==> src/rtl/reg_pkg.sv <==
// Shared definitions for the register pipeline blocks: default data width
// and the occupancy-counter width helper.
package reg_pkg;

    localparam int REG_WIDTH_DEF = 8;

    // Bits needed to hold a value in 0..depth inclusive.
    function automatic int cnt_width(input int depth);
        return $clog2(depth + 1);
    endfunction

endpackage

==> src/rtl/pipe_stage.sv <==
// One valid/data register pair of the pipeline. The valid bit follows the
// upstream valid whenever the stage is allowed to advance; the data word is
// only captured when the incoming beat is valid, so an empty stage keeps its
// stale word and undriven producer data never enters the register.
module pipe_stage #(
    parameter int WIDTH = 8
) (
    input  logic             clk,
    input  logic             rst,
    input  logic             clr,
    input  logic             load,
    input  logic             in_valid,
    input  logic [WIDTH-1:0] in_data,
    output logic             valid,
    output logic [WIDTH-1:0] data
);

    // Valid bit: reset and flush both empty the stage; otherwise follow upstream on load.
    always_ff @(posedge clk) begin
        if (rst) begin
            valid <= 1'b0;
        end else if (clr) begin
            valid <= 1'b0;
        end else if (load) begin
            valid <= in_valid;
        end
    end

    // Data word: cleared only by reset; flush leaves it untouched.
    always_ff @(posedge clk) begin
        if (rst) begin
            data <= '0;
        end else if (!clr && load && in_valid) begin
            data <= in_data;
        end
    end

endmodule

==> src/rtl/pipe_register_chain.sv <==
// DEPTH-stage WIDTH-bit register pipeline with valid/ready flow control.
// Ready ripples combinationally from the output back to the input so that
// empty stages (bubbles) are filled as soon as anything upstream can move.
module pipe_register_chain
    import reg_pkg::*;
#(
    parameter  int WIDTH = REG_WIDTH_DEF,
    parameter  int DEPTH = 2,
    localparam int CNT_W = cnt_width(DEPTH)
) (
    input  logic             clk,
    input  logic             rst,
    input  logic             flush,
    input  logic             in_valid,
    input  logic [WIDTH-1:0] in_data,
    output logic             in_ready,
    output logic             out_valid,
    output logic [WIDTH-1:0] out_data,
    input  logic             out_ready,
    output logic [CNT_W-1:0] count
);

    logic [DEPTH-1:0] v;
    logic [WIDTH-1:0] d [DEPTH];
    logic [DEPTH-1:0] stage_vin;
    logic [WIDTH-1:0] stage_din [DEPTH];
    logic [DEPTH:0]   rdy;
    logic             push;
    logic             pop;

    // Ready chain: a stage may advance if it is empty or the stage after it can advance.
    always_comb begin
        rdy        = '0;
        rdy[DEPTH] = out_ready;
        for (int i = DEPTH - 1; i >= 0; i--) begin
            rdy[i] = !v[i] || rdy[i+1];
        end
    end

    assign in_ready  = rdy[0] && !flush;
    assign out_valid = v[DEPTH-1];
    assign out_data  = d[DEPTH-1];
    assign push      = in_valid && in_ready;
    assign pop       = out_valid && out_ready;

    for (genvar i = 0; i < DEPTH; i++) begin : g_stage
        if (i == 0) begin : g_head
            assign stage_vin[i] = in_valid;
            assign stage_din[i] = in_data;
        end else begin : g_body
            assign stage_vin[i] = v[i-1];
            assign stage_din[i] = d[i-1];
        end

        pipe_stage #(
            .WIDTH (WIDTH)
        ) u_stage (
            .clk      (clk),
            .rst      (rst),
            .clr      (flush),
            .load     (rdy[i]),
            .in_valid (stage_vin[i]),
            .in_data  (stage_din[i]),
            .valid    (v[i]),
            .data     (d[i])
        );
    end

    // Occupancy: tracks push/pop so it always equals the number of valid stages.
    always_ff @(posedge clk) begin
        if (rst) begin
            count <= '0;
        end else if (flush) begin
            count <= '0;
        end else begin
            count <= count + CNT_W'(push) - CNT_W'(pop);
        end
    end

endmodule

==> config.mk <==
export PLATFORM = asap7
export DESIGN_NAME = pipe_register_chain
export DESIGN_NICKNAME = d
export VERILOG_FILES = /design/src/rtl/reg_pkg.sv /design/src/rtl/pipe_stage.sv /design/src/rtl/pipe_register_chain.sv
export SDC_FILE = /design/constraint.sdc
export NUM_CORES = 1
export LEC_CHECK = 0
export ABC_CLOCK_PERIOD_IN_PS = 181
export BUFFER_PORTS_ARGS = -buffer_cell BUFx2_ASAP7_75t_R
export CORE_MARGIN = 1.5
export CORE_UTILIZATION = 52
export CORNER = BC
export DETAILED_ROUTE_END_ITERATION = 8
export PLACE_DENSITY = 0.77
export SLEW_MARGIN = 20
export SYNTH_ARGS = -nofsm -noshare
export SYNTH_HDL_FRONTEND = slang
export SYNTH_SLANG_ARGS = --single-unit
==> constraint.sdc <==
# times in ps, capacitances in fF
create_clock -name clk -period 181 [get_ports clk]
set_input_delay 18.1 -clock clk [delete_from_list [all_inputs] [get_ports clk]]
set_output_delay 18.1 -clock clk [all_outputs]
set_load 2 [all_outputs]
# After elaboration in Yosys (flattened, before gate mapping)
# Cells that the tools add are included.
[totals] register_bits=20 inputBits=13 output_inout_bits=12 elab_cells=18
[op_classes] add_sub_neg=2 n_reduce_logical=11
[ops] op="$logic_and 1x1->1" count=5
[ops] op="$logic_not 1->1" count=3
[ops] op="$add 2x1->2" count=1
[ops] op="$logic_or 1x1->1" count=2
[ops] op="$reduce_or 2->1" count=1
[ops] op="$sub 2x1->2" count=1

# Longest topological paths before layout
# Gate-level depths: netlist of run 1.
[logic_depth] ltp_word=7 ltp_mapped=5 mapped_depth_nobuf=4

# Hierarchy
# From an unflattened synthesis of run 1, not the netlist that was laid out.
[unflattened] hier_cells=110 hier_area_um2=13.632
[modules_own_cells] mod="pipe_stage" n_inst=2 cells_per_inst=43 area_per_inst_um2=5.482 seq_area_each_um2=2.624
[modules_own_cells] mod="pipe_register_chain" n_inst=1 cells_per_inst=24 area_per_inst_um2=2.668 seq_area_each_um2=0.583

# Least setup slack after synthesis of run 1
# No wires, ideal clock.
[synth_timing] kind="register -> register" startpoint="register g_stage[1].u_stage.valid" endpoint="register g_stage[1].u_stage.data[5]" setup_time_ps=10.1 arrival_ps=158.5 t_required_ps=170.9 setup_slack_ps=12.4 stages_incl_launch_ff=6 path_buffers=1 synth_period_minus_slack_ps=168.6 cell_sequence="DFFHQNx1 > NOR2x1 > NOR3x1 > BUFx3 > NAND2x1 > OA211x2"
[synth_via] elab_chain_cells=4
[synth_lines] element="start: declaration" line_no="pipe_stage.sv:14" source="output logic valid,"
[synth_lines] element="start signal: assignment" line_no="pipe_stage.sv:25" source="valid <= in_valid;"
[synth_lines] element="$logic_not 1->1" line_no="pipe_register_chain.sv:36" source="rdy[i] = !v[i] || rdy[i+1];"
[synth_lines] element="$logic_or 1x1->1" line_no="pipe_register_chain.sv:36"
[synth_lines] element="$logic_and 1x1->1 (2 in a row)" line_no="pipe_stage.sv:33" source="end else if (!clr && load && in_valid) begin"
[synth_lines] element="end signal: assignment" line_no="pipe_stage.sv:34" source="data <= in_data;"
[synth_lines] element="end: declaration" line_no="pipe_stage.sv:15" source="output logic [WIDTH-1:0] data"
# Every way passes these cells.
# A chain may end at the register's enable or synchronous reset.

# Worst setup path in the final report of run 1
[layout_timing] startpoint="register g_stage[0].u_stage.valid" endpoint="register g_stage[0].u_stage.data[5]"
[layout_via] elab_chain_cells=4
[layout_lines] element="start: declaration" line_no="pipe_stage.sv:14"
[layout_lines] element="start signal: assignment" line_no="pipe_stage.sv:25"
[layout_lines] element="$logic_not 1->1" line_no="pipe_register_chain.sv:36"
[layout_lines] element="$logic_or 1x1->1" line_no="pipe_register_chain.sv:36"
[layout_lines] element="$logic_and 1x1->1 (2 in a row)" line_no="pipe_stage.sv:33"
[layout_lines] element="end signal: assignment" line_no="pipe_stage.sv:34"
[layout_lines] element="end: declaration" line_no="pipe_stage.sv:15"
# Every way passes these cells.

==> results of run 1 <==
[stage by stage]
stage	area, µm²	setup slack [ps]
2_1_floorplan	13.3	12.4
3_3_place_gp	15.5	16.5
3_5_place_dp	15.5	12.5
4_1_cts	15.8	14.5
5_1_grt	15.8	8.65
6_report	15.8	12.7
[worst min-delay path by stage]
stage / cells past startpoint / to / start
2_1_floorplan: 1 / g_stage[0].u_stage.valid / in_valid
3_3_place_gp: 2 / g_stage[0].u_stage.valid / in_valid
3_5_place_dp: 2 / g_stage[0].u_stage.valid / in_valid
4_1_cts: 2 / g_stage[0].u_stage.data[5] / in_data[5]
5_1_grt: 2 / g_stage[0].u_stage.data[7] / in_data[7]
6_report: 2 / g_stage[0].u_stage.data[5] / in_data[5]
[power by group through the flow]
stage	clock network, mW	logic [mW]	registers, mW
global placement	0	0.0422	0.188
global route	0.0762	0.0454	0.182
detailed placement	0	0.0429	0.188
floorplan	0	0.0331	0.187
CTS	0.0711	0.0435	0.181
finish	0.0713	0.0432	0.181
[flip-flops by register name (all words and copies together) (netlist names)]
| name | flops |
|---|---|
| count | 2 |
| g_stage.u_stage.valid | 2 |
| g_stage.u_stage.data | 16 |
[what timing repair did]
item                                    CTS  global route
endpoints found under the hold margin     1             0
endpoints found under the setup margin    0             0
resized for setup                         0             0
hold buffers                              1             0
[per-layer routing]
metal,up-vias,GRT usage
M7,-,0
M6,0,0
M5,0,0.0214
M4,13,0.0291
M3,43,0.0774
M2,429,0.0816
M1,375,-
[worst max-delay path: stages, from the launching register on]
cell and delay (ps):
DFFHQNx1 55, NOR3x2 16, OR3x1 34, BUFx6f 24
NAND2x1 10, OA211x2 20
[cells in the final DEF (no fill, tap or decap)]
master    count
AND3x1        2
AND4x1        4
AO21x1        2
AOI21x1       1
BUFx2        28
BUFx3         3
BUFx6f        1
DFFHQNx1     20
INVx1        15
NAND2x1      16
NOR2x1        3
NOR3x1        2
NOR3x2        1
OA211x2      16
OA21x2        4
OR3x1         3
OR4x1         1
[cell families (layout without fill, tap and decap cells)]
kind of cell    count (synthesis)  after routing  synth area share
compound gates                 23             23             0.193
buf+inv                        28             47             0.127
flops                          20             20             0.438
simple gates                   32             32             0.242
[final cells by class]
cell class	count	area (µm²)
Timing Repair Buffer	29	2.23
Clock buffer	3	0.219
Multi-Input combinational cell	55	5.79
Sequential cell	20	5.83
Tap cell	36	1.05
Fill cell	134	8.63
Inverter	15	0.656
==> qor.csv, run 1 <==
stage;metric;value;unit
floorplanning;coreArea;24.4;µm²
clock_network;cts_buffers;3;
yosys;syn-cell-area;13.3;µm²
pwr;seqPwrFrac;0.613;
global_routing;grt_max_degree;17;
yosys;synth.most_common_cell;DFFHQNx1;
clock_network;cts.clk_slew.worst_paths;24;ps
finish;finalNonFillerCells;158;
sta;fin_worst_skew;2.34;ps
floorplanning;start_util;0.545;
clock_network;insertion_delay;33;ps
worst_setup_path;path_class;reg2reg;
place;dpl.cell_count;154;
worst_setup_path;critPathLaunch;g_stage[0].u_stage.valid;
global_routing;overflow;0;
floorplanning;die_h;8.06;µm
place;gp_congestion;0.520;
yosys;synth-seq-cells;20;
sta;rsz0062_at_grt;false;
sta;tightest_slew;61.2;ps
worst_setup_path;worst_setup_path_start_kind;flop;
floorplanning;rows;18;
global_routing;groute.usage.overall;0.0424;
pwr;power;296;µW
yosys;yosys_warnings;1;
sta;max_freq;5.94;GHz
finish;area.growth.synth_to_final;18.5;%
yosys;synthTopCellsByArea;DFFHQNx1 (44%), OA211x2 (14%), NAND2x1 (11%), BUFx2 (6.0%), INVx1 (4.9%);
detailed_routing;via_per_inst;5.44;
sta;hold_viol;0;
yosys;ys_async_sr_fraction;0;
pwr;ir_drop;7.11;mV
detailed_routing;vias;860;
worst_setup_path;arrival;195;ps
job;max-cap-violations;0;
floorplanning;die_x;8.06;µm
detailed_routing;drtPass1Iterations;2;
yosys;ys_types;17;
yosys;synthFlopType;DFFHQNx1;
floorplanning;die-area;64.9;µm²
pwr;power.share.clock;0.241;
detailed_routing;wirelength;212;µm
detailed_routing;route.detailed.drc;0;
finish;insertedDiodeCount;0;
sta;hold_ws;2.84;ps
worst_setup_path;worst_setup_path_end_kind;flop;
detailed_routing;routed.top_layer;M5;
worst_setup_path;r2r_slack;13;ps
clock_network;cts_root_buffer;BUFx2;
yosys;synth_largest_area_cell;DFFHQNx1;
finish;drive_gt1_frac;0.434;
sta;max-slew-margin-rel;0.809;
clock_network;cts_setup_buffers;0;
yosys;ys_seq_area_frac;0.438;
yosys;synth_nets;116;
finish;fin_nets;137;
clock_network;h-tree-depth;1;
detailed_routing;ant_nets;0;
yosys;netlist_top_cells_count;DFFHQNx1 (20), NAND2x1 (16), OA211x2 (16);
place;hpwl;172;µm
detailed_routing;drt_iter0_drc;23;
pwr;leakage;9.74;nW
pwr;p_per_area;18700;mW/mm²
detailed_routing;wl_m2;81;µm
worst_setup_path;cp_max_fo;16;
pwr;p_comb_frac;0.146;
pwr;switching_power;75.5;µW
worst_setup_path;required;207;ps
worst_setup_path;regToRegStartpoint;g_stage[0].u_stage.valid;
floorplanning;top_level_ports;25;
yosys;synth_top_area_share;0.438;
clock_network;cts_buffer_depth;2;
detailed_routing;route.m3.wl;92;µm
outcome;status;completed;
yosys;avgSynthCellArea;0.129;µm²
sta;drv_slew;0;
global_routing;grt_pass1_wl;366;µm
place;portBuffers;24;
pwr;p_int;220;µW
pwr;swShare;0.255;
clock_network;cts_tree;built;
global_routing;grt_pass1_vias;881;
clock_network;clkSinkCount;20;
sta;post-route-period-util;0.930;
detailed_routing;wl_per_cell;1.34;µm
sta;period_needed;168;ps
detailed_routing;wl_m4;26;µm
worst_setup_path;crit_end;g_stage[0].u_stage.data[5];
worst_setup_path;r2r_cells;5;
hold_path;worst_hold_path_type;in2reg;
worst_setup_path;rr_endpoint;g_stage[0].u_stage.data[5];
yosys;netlist_instances;103;
sta;finalSetupTns;0;ps
sta;finalSetupViolations;0;
finish;fin_util;0.646;
Power figures use the tool's default switching activity.
==> run 2: changes to the inputs <==
--- a/config.mk
+++ b/config.mk
@@ -10,6 +10,7 @@
 export CORE_MARGIN = 1.5
 export CORE_UTILIZATION = 52
 export CORNER = BC
+export CTS_BUF_LIST = BUFx16f_ASAP7_75t_R
 export DETAILED_ROUTE_END_ITERATION = 8
 export PLACE_DENSITY = 0.77
 export SLEW_MARGIN = 20
==> qor.csv, run 2 (synthesized netlist as in run 1, its figures left out) <==
stage;metric;value;unit;change
outcome;status;completed;;
worst_setup_path;path_class;reg2reg;;
detailed_routing;ant_nets;0;;unchanged
worst_setup_path;slowest_stage;DFFHQNx1;;
sta;drv_slew;0;;unchanged
sta;tightest_slew;61.1;ps;-0.156 ps
floorplanning;start_util;0.545;;unchanged
sta;fin_worst_skew;1.53;ps;-0.817 ps
clock_network;cts_tree;built;;
hold_path;worst_hold_path_type;in2reg;;
sta;period_needed;167;ps;-1.07 ps
sta;finalSetupViolations;0;;unchanged
worst_setup_path;worst_setup_path_start_kind;flop;;
clock_network;cts.clk_slew.worst_paths;8;ps;-15 ps
worst_setup_path;worst_setup_path_end_kind;flop;;
global_routing;grt_pass1_vias;876;;-0.57%
finish;final_cell_mix;BUFx2 (24), DFFHQNx1 (20), NAND2x1 (16), OA211x2 (16), INVx1 (15);;
finish;seqCellArea;5.83;µm²;unchanged
global_routing;grt_max_degree;17;;unchanged
clock_network;cts_buffer_depth;2;;unchanged
global_routing;overflow;0;;unchanged
sta;finalSetupTns;0;ps;unchanged
finish;top_register;g_stage.u_stage.data;;
finish;multi_input_area;5.79;µm²;unchanged
floorplanning;die_h;8.06;µm;unchanged
finish;top_regs;g_stage.u_stage.data (16), count (2), g_stage.u_stage.valid (2);;
worst_setup_path;cpPeakStageDelay;51;ps;-4 ps
clock_network;cts_buffers;3;;unchanged
floorplanning;die-area;64.9;µm²;unchanged
clock_network;cts_setup_buffers;0;;unchanged
detailed_routing;drt_iter0_drc;13;;-43%
finish;mostFrequentLayoutCell;BUFx2;;
finish;fin_util;0.674;;+0.0275
sta;max-slew-margin-rel;0.809;;about the same
finish;largest_reg_flops;16;;unchanged
pwr;leakage;10.5;nW;+8.3%
place;gp_congestion;0.520;;unchanged
floorplanning;die_x;8.06;µm;unchanged
clock_network;cts_root_buffer;BUFx16f;;
finish;fin_nets;136;;-0.73%
pwr;p_per_area;26800;mW/mm²;+43%
finish;nFillCells;132;;-1.5%
worst_setup_path;rr_endpoint;g_stage[0].u_stage.data[5];;
sta;hold_ws;7.00;ps;+4.16 ps
sta;max_freq;5.98;GHz;+0.64%
detailed_routing;via_per_inst;5.60;;+2.9%
sta;hold_viol;0;;unchanged
detailed_routing;vias;879;;+2.2%
global_routing;grt_pass1_wl;367;µm;+0.27%
place;portBuffers;24;;unchanged
detailed_routing;wl_per_cell;1.36;µm;+1.1%
floorplanning;top_level_ports;25;;unchanged
worst_setup_path;r2r_slack;14;ps;about the same
clock_network;insertion_delay;28;ps;-5 ps
worst_setup_path;required;200;ps;-8 ps
finish;insertedDiodeCount;0;;unchanged
finish;drive_gt1_frac;0.430;;-0.00467
clock_network;h-tree-depth;1;;unchanged
worst_setup_path;r2r_cells;5;;unchanged
worst_setup_path;cp_max_fo;16;;unchanged
worst_setup_path;arrival;186;ps;-9 ps
worst_setup_path;critPathLaunch;g_stage[0].u_stage.valid;;
detailed_routing;drtPass1Iterations;2;;unchanged
job;max-cap-violations;0;;unchanged
global_routing;groute.usage.overall;0.0425;;+0.000108
pwr;ir_drop;12.4;mV;+75%
clock_network;cts.repair.resized;0;;unchanged
floorplanning;rows;18;;unchanged
worst_setup_path;crit_end;g_stage[0].u_stage.data[5];;
place;hpwl;172;µm;unchanged
detailed_routing;route.detailed.drc;0;;unchanged
finish;area.growth.synth_to_final;23.5;%;
sta;rsz0062_at_grt;false;;
worst_setup_path;crit_path_cell_trace;NOR3x2 -> OR3x1 -> BUFx6f -> NAND2x1 -> OA211x2;;
floorplanning;coreArea;24.4;µm²;unchanged
clock_network;cts_hold_buf;0;;-1
clock_network;clkSinkCount;20;;unchanged
worst_setup_path;regToRegStartpoint;g_stage[0].u_stage.valid;;
sta;post-route-period-util;0.924;;-0.00590
detailed_routing;wirelength;213;µm;+0.47%
==> run 2: layout make-up <==
cell class	count	area share
Tap cell	36	0.0638
Timing Repair Buffer	28	0.131
Sequential cell	20	0.355
Clock buffer	3	0.0585
Multi-Input combinational cell	55	0.352
Inverter	15	0.0399
==> run 2: worst min path at each step <==
stage	depth (start not counted)	startpoint	endpoint	slack [ps]
6_report	2	in_valid	g_stage[0].u_stage.valid	7
5_1_grt	2	in_valid	g_stage[0].u_stage.valid	6
4_1_cts	2	in_valid	g_stage[0].u_stage.valid	6
3_5_place_dp	2	in_valid	g_stage[0].u_stage.valid	37
3_3_place_gp	2	in_valid	g_stage[0].u_stage.valid	37
2_1_floorplan	1	in_valid	g_stage[0].u_stage.valid	24
==> run 2: stage by stage <==
step	cells	worst slack (ps)	area [µm²]	power, mW
finish	157	13.8	16.4	0.440
global route	157	10.5	16.4	0.449
CTS	157	15.0	16.4	0.441
detailed placement	154	12.5	15.5	0.231
global placement	154	16.5	15.5	0.230
floorplan	103	12.4	13.3	0.221
==> run 2: power by group <==
| group | internal [mW] | switching [mW] | total [mW] |
|---|---|---|---|
| clock | 0.151 | 0.0619 | 0.213 |
| combinational | 0.0217 | 0.0210 | 0.0428 |
| sequential | 0.178 | 0.00594 | 0.184 |
| total | 0.351 | 0.0888 | 0.440 |
==> run 2: metal layers <==
metal  up-vias  wire (µm)  global-route usage
M7           -          0                   0
M6           0          0                   0
M5           0         11              0.0214
M4          14         27              0.0298
M3          47         91              0.0774
M2         445         82              0.0816
M1         373          -                   -
==> run 2: worst max-delay path: cells and delay by family (launching register included) <==
| kind | cells | cell delay [ps] |
|---|---|---|
| buf+inv | 1 | 24 |
| flops | 1 | 51 |
| simple gates | 3 | 60 |
| compound gates | 1 | 20 |
==> run 3: changes to the inputs <==
--- a/config.mk
+++ b/config.mk
@@ -7,7 +7,7 @@
 export LEC_CHECK = 0
 export ABC_CLOCK_PERIOD_IN_PS = 181
 export BUFFER_PORTS_ARGS = -buffer_cell BUFx2_ASAP7_75t_R
-export CORE_MARGIN = 1.5
+export CORE_MARGIN = 2
 export CORE_UTILIZATION = 52
 export CORNER = BC
 export CTS_BUF_LIST = BUFx16f_ASAP7_75t_R
==> qor.csv, run 3 (synthesized netlist as in run 1, its figures left out) <==
stage;metric;value;unit;change
outcome;status;completed;;
sta;period_needed;161;ps;-6.13 ps
place;portBuffers;24;;unchanged
floorplanning;start_util;0.551;;+0.00594
clock_network;cts.repair.resized;0;;unchanged
floorplanning;top_level_ports;25;;unchanged
worst_setup_path;worst_setup_path_end_kind;flop;;
place;gp_congestion;0.508;;-2.3%
finish;insertedDiodeCount;0;;unchanged
detailed_routing;route.detailed.drc;0;;unchanged
finish;largest_reg_flops;16;;unchanged
finish;drive_gt1_frac;0.430;;unchanged
floorplanning;die_h;9.06;µm;+12%
clock_network;insertion_delay;28;ps;about the same
clock_network;clkSinkCount;20;;unchanged
sta;hold_viol;0;;unchanged
worst_setup_path;regToRegStartpoint;g_stage[0].u_stage.valid;;
finish;top_regs;g_stage.u_stage.data (16), count (2), g_stage.u_stage.valid (2);;
finish;seqCellArea;5.83;µm²;unchanged
finish;final_area;16.4;µm²;unchanged
sta;tightest_slew;61.5;ps;+0.459 ps
sta;finalSetupTns;0;ps;unchanged
place;hpwl;191;µm;+10%
finish;finalNonFillerCells;157;;unchanged
finish;mostFrequentLayoutCell;BUFx2;;
sta;fin_worst_skew;1.24;ps;-0.281 ps
sta;drv_slew;0;;unchanged
global_routing;groute.usage.overall;0.0382;;-0.00422
floorplanning;die-area;82.1;µm²;+26%
finish;top_register;g_stage.u_stage.data;;
clock_network;cts_buffer_depth;2;;unchanged
floorplanning;rows;18;;unchanged
worst_setup_path;arrival;179;ps;-7 ps
detailed_routing;drt_iter0_drc;27;;+14
detailed_routing;drtPass1Iterations;3;;+1
worst_setup_path;worst_setup_path_start_kind;flop;;
detailed_routing;ant_nets;0;;unchanged
worst_setup_path;path_class;reg2reg;;
sta;finalSetupViolations;0;;unchanged
sta;rsz0062_at_grt;false;;
sta;post-route-period-util;0.890;;-0.0338
floorplanning;coreArea;24.1;µm²;-1.1%
finish;fin_util;0.681;;+0.00732
finish;area.growth.synth_to_final;23.5;%;unchanged
detailed_routing;vias;864;;-1.7%
clock_network;cts_root_buffer;BUFx16f;;
global_routing;grt_pass1_vias;884;;+0.91%
sta;setup_slack;19.9;ps;+6.13 ps
global_routing;grt_max_degree;17;;unchanged
detailed_routing;wirelength;237;µm;+11%
global_routing;overflow;0;;unchanged
pwr;ir_drop;13.4;mV;+7.5%
job;max-cap-violations;0;;unchanged
clock_network;h-tree-depth;1;;unchanged
finish;fin_nets;136;;unchanged
floorplanning;die_x;9.06;µm;+12%
finish;nFillCells;148;;+12%
global_routing;grt_pass1_wl;391;µm;+6.5%
finish;multi_input_area;5.79;µm²;unchanged
worst_setup_path;critPathLaunch;g_stage[0].u_stage.valid;;
worst_setup_path;cp_max_fo;12;;-4
pwr;p_per_area;26800;mW/mm²;+0.15%
worst_setup_path;r2r_slack;20;ps;+6 ps
worst_setup_path;r2r_cells;5;;unchanged
sta;hold_ws;6.80;ps;-0.207 ps
detailed_routing;via_per_inst;5.50;;-1.7%
place;placed_cell_area;15.5;µm²;unchanged
worst_setup_path;rr_endpoint;g_stage[0].u_stage.data[6];;
pwr;leakage;10.5;nW;-0.11%
hold_path;worst_hold_path_type;in2reg;;
clock_network;cts_buffers;3;;unchanged
place;dpl.cell_count;154;;unchanged
clock_network;cts_hold_buf;0;;unchanged
worst_setup_path;required;199;ps;about the same
sta;max-slew-margin-rel;0.808;;-0.00143
sta;max_freq;6.21;GHz;+3.8%
pwr;power;441;µW;+0.15%
clock_network;cts.clk_slew.worst_paths;8;ps;about the same
place;place_ws;17.2;ps;+4.70 ps
clock_network;cts_tree;built;;
finish;final_cell_mix;BUFx2 (24), DFFHQNx1 (20), NAND2x1 (16), OA211x2 (16), INVx1 (15);;
clock_network;cts_setup_buffers;0;;unchanged
detailed_routing;wl_per_cell;1.51;µm;+11%
worst_setup_path;crit_end;g_stage[0].u_stage.data[6];;
[run 3: cell counts in the layout (fill, tap and decap cells not counted)]
No cell type changed its count.
[run 3: how the worst min path moves through the flow]
stage                     slack [ps]      from  cells past startpoint                       end
after global routing               6  in_valid                      2  g_stage[0].u_stage.valid
after global placement            37  in_valid                      2  g_stage[0].u_stage.valid
final                              7  in_valid                      2  g_stage[0].u_stage.valid
after floorplan                   24  in_valid                      1  g_stage[0].u_stage.valid
after CTS                          6  in_valid                      2  g_stage[0].u_stage.valid
after detailed placement          37  in_valid                      2  g_stage[0].u_stage.valid
[run 3: layout make-up]
type                    count  area share
well taps                  36      0.0638
clock buffers               3      0.0585
repair buffers             28       0.131
inverters                  15      0.0399
flip-flops and latches     20       0.355
multi-input cells          55       0.352
[run 3: power breakdown]
group / internal (mW) / leakage, nW / switching [mW]
clock: 0.151 / 0.978 / 0.0619
sequential: 0.178 / 3.26 / 0.00596
combinational: 0.0220 / 6.29 / 0.0213
[run 3: critical path, stage by stage (launching register included)]
cell and delay [ps]:
DFFHQNx1 50, NOR3x2 21, OR3x1 25, BUFx3 23
NAND2x1 10, OA211x2 20
[run 3: per-layer routing]
| layer | global-route usage | vias to the layer above | routed length, µm |
|---|---|---|---|
| M2 | 0.0708 | 435 | 81 |
| M1 | - | 373 | - |
| M3 | 0.0693 | 39 | 111 |
| M7 | 0 | - | 0 |
| M6 | 0 | 0 | 0 |
| M5 | 0.0232 | 0 | 18 |
| M4 | 0.0260 | 17 | 26 |
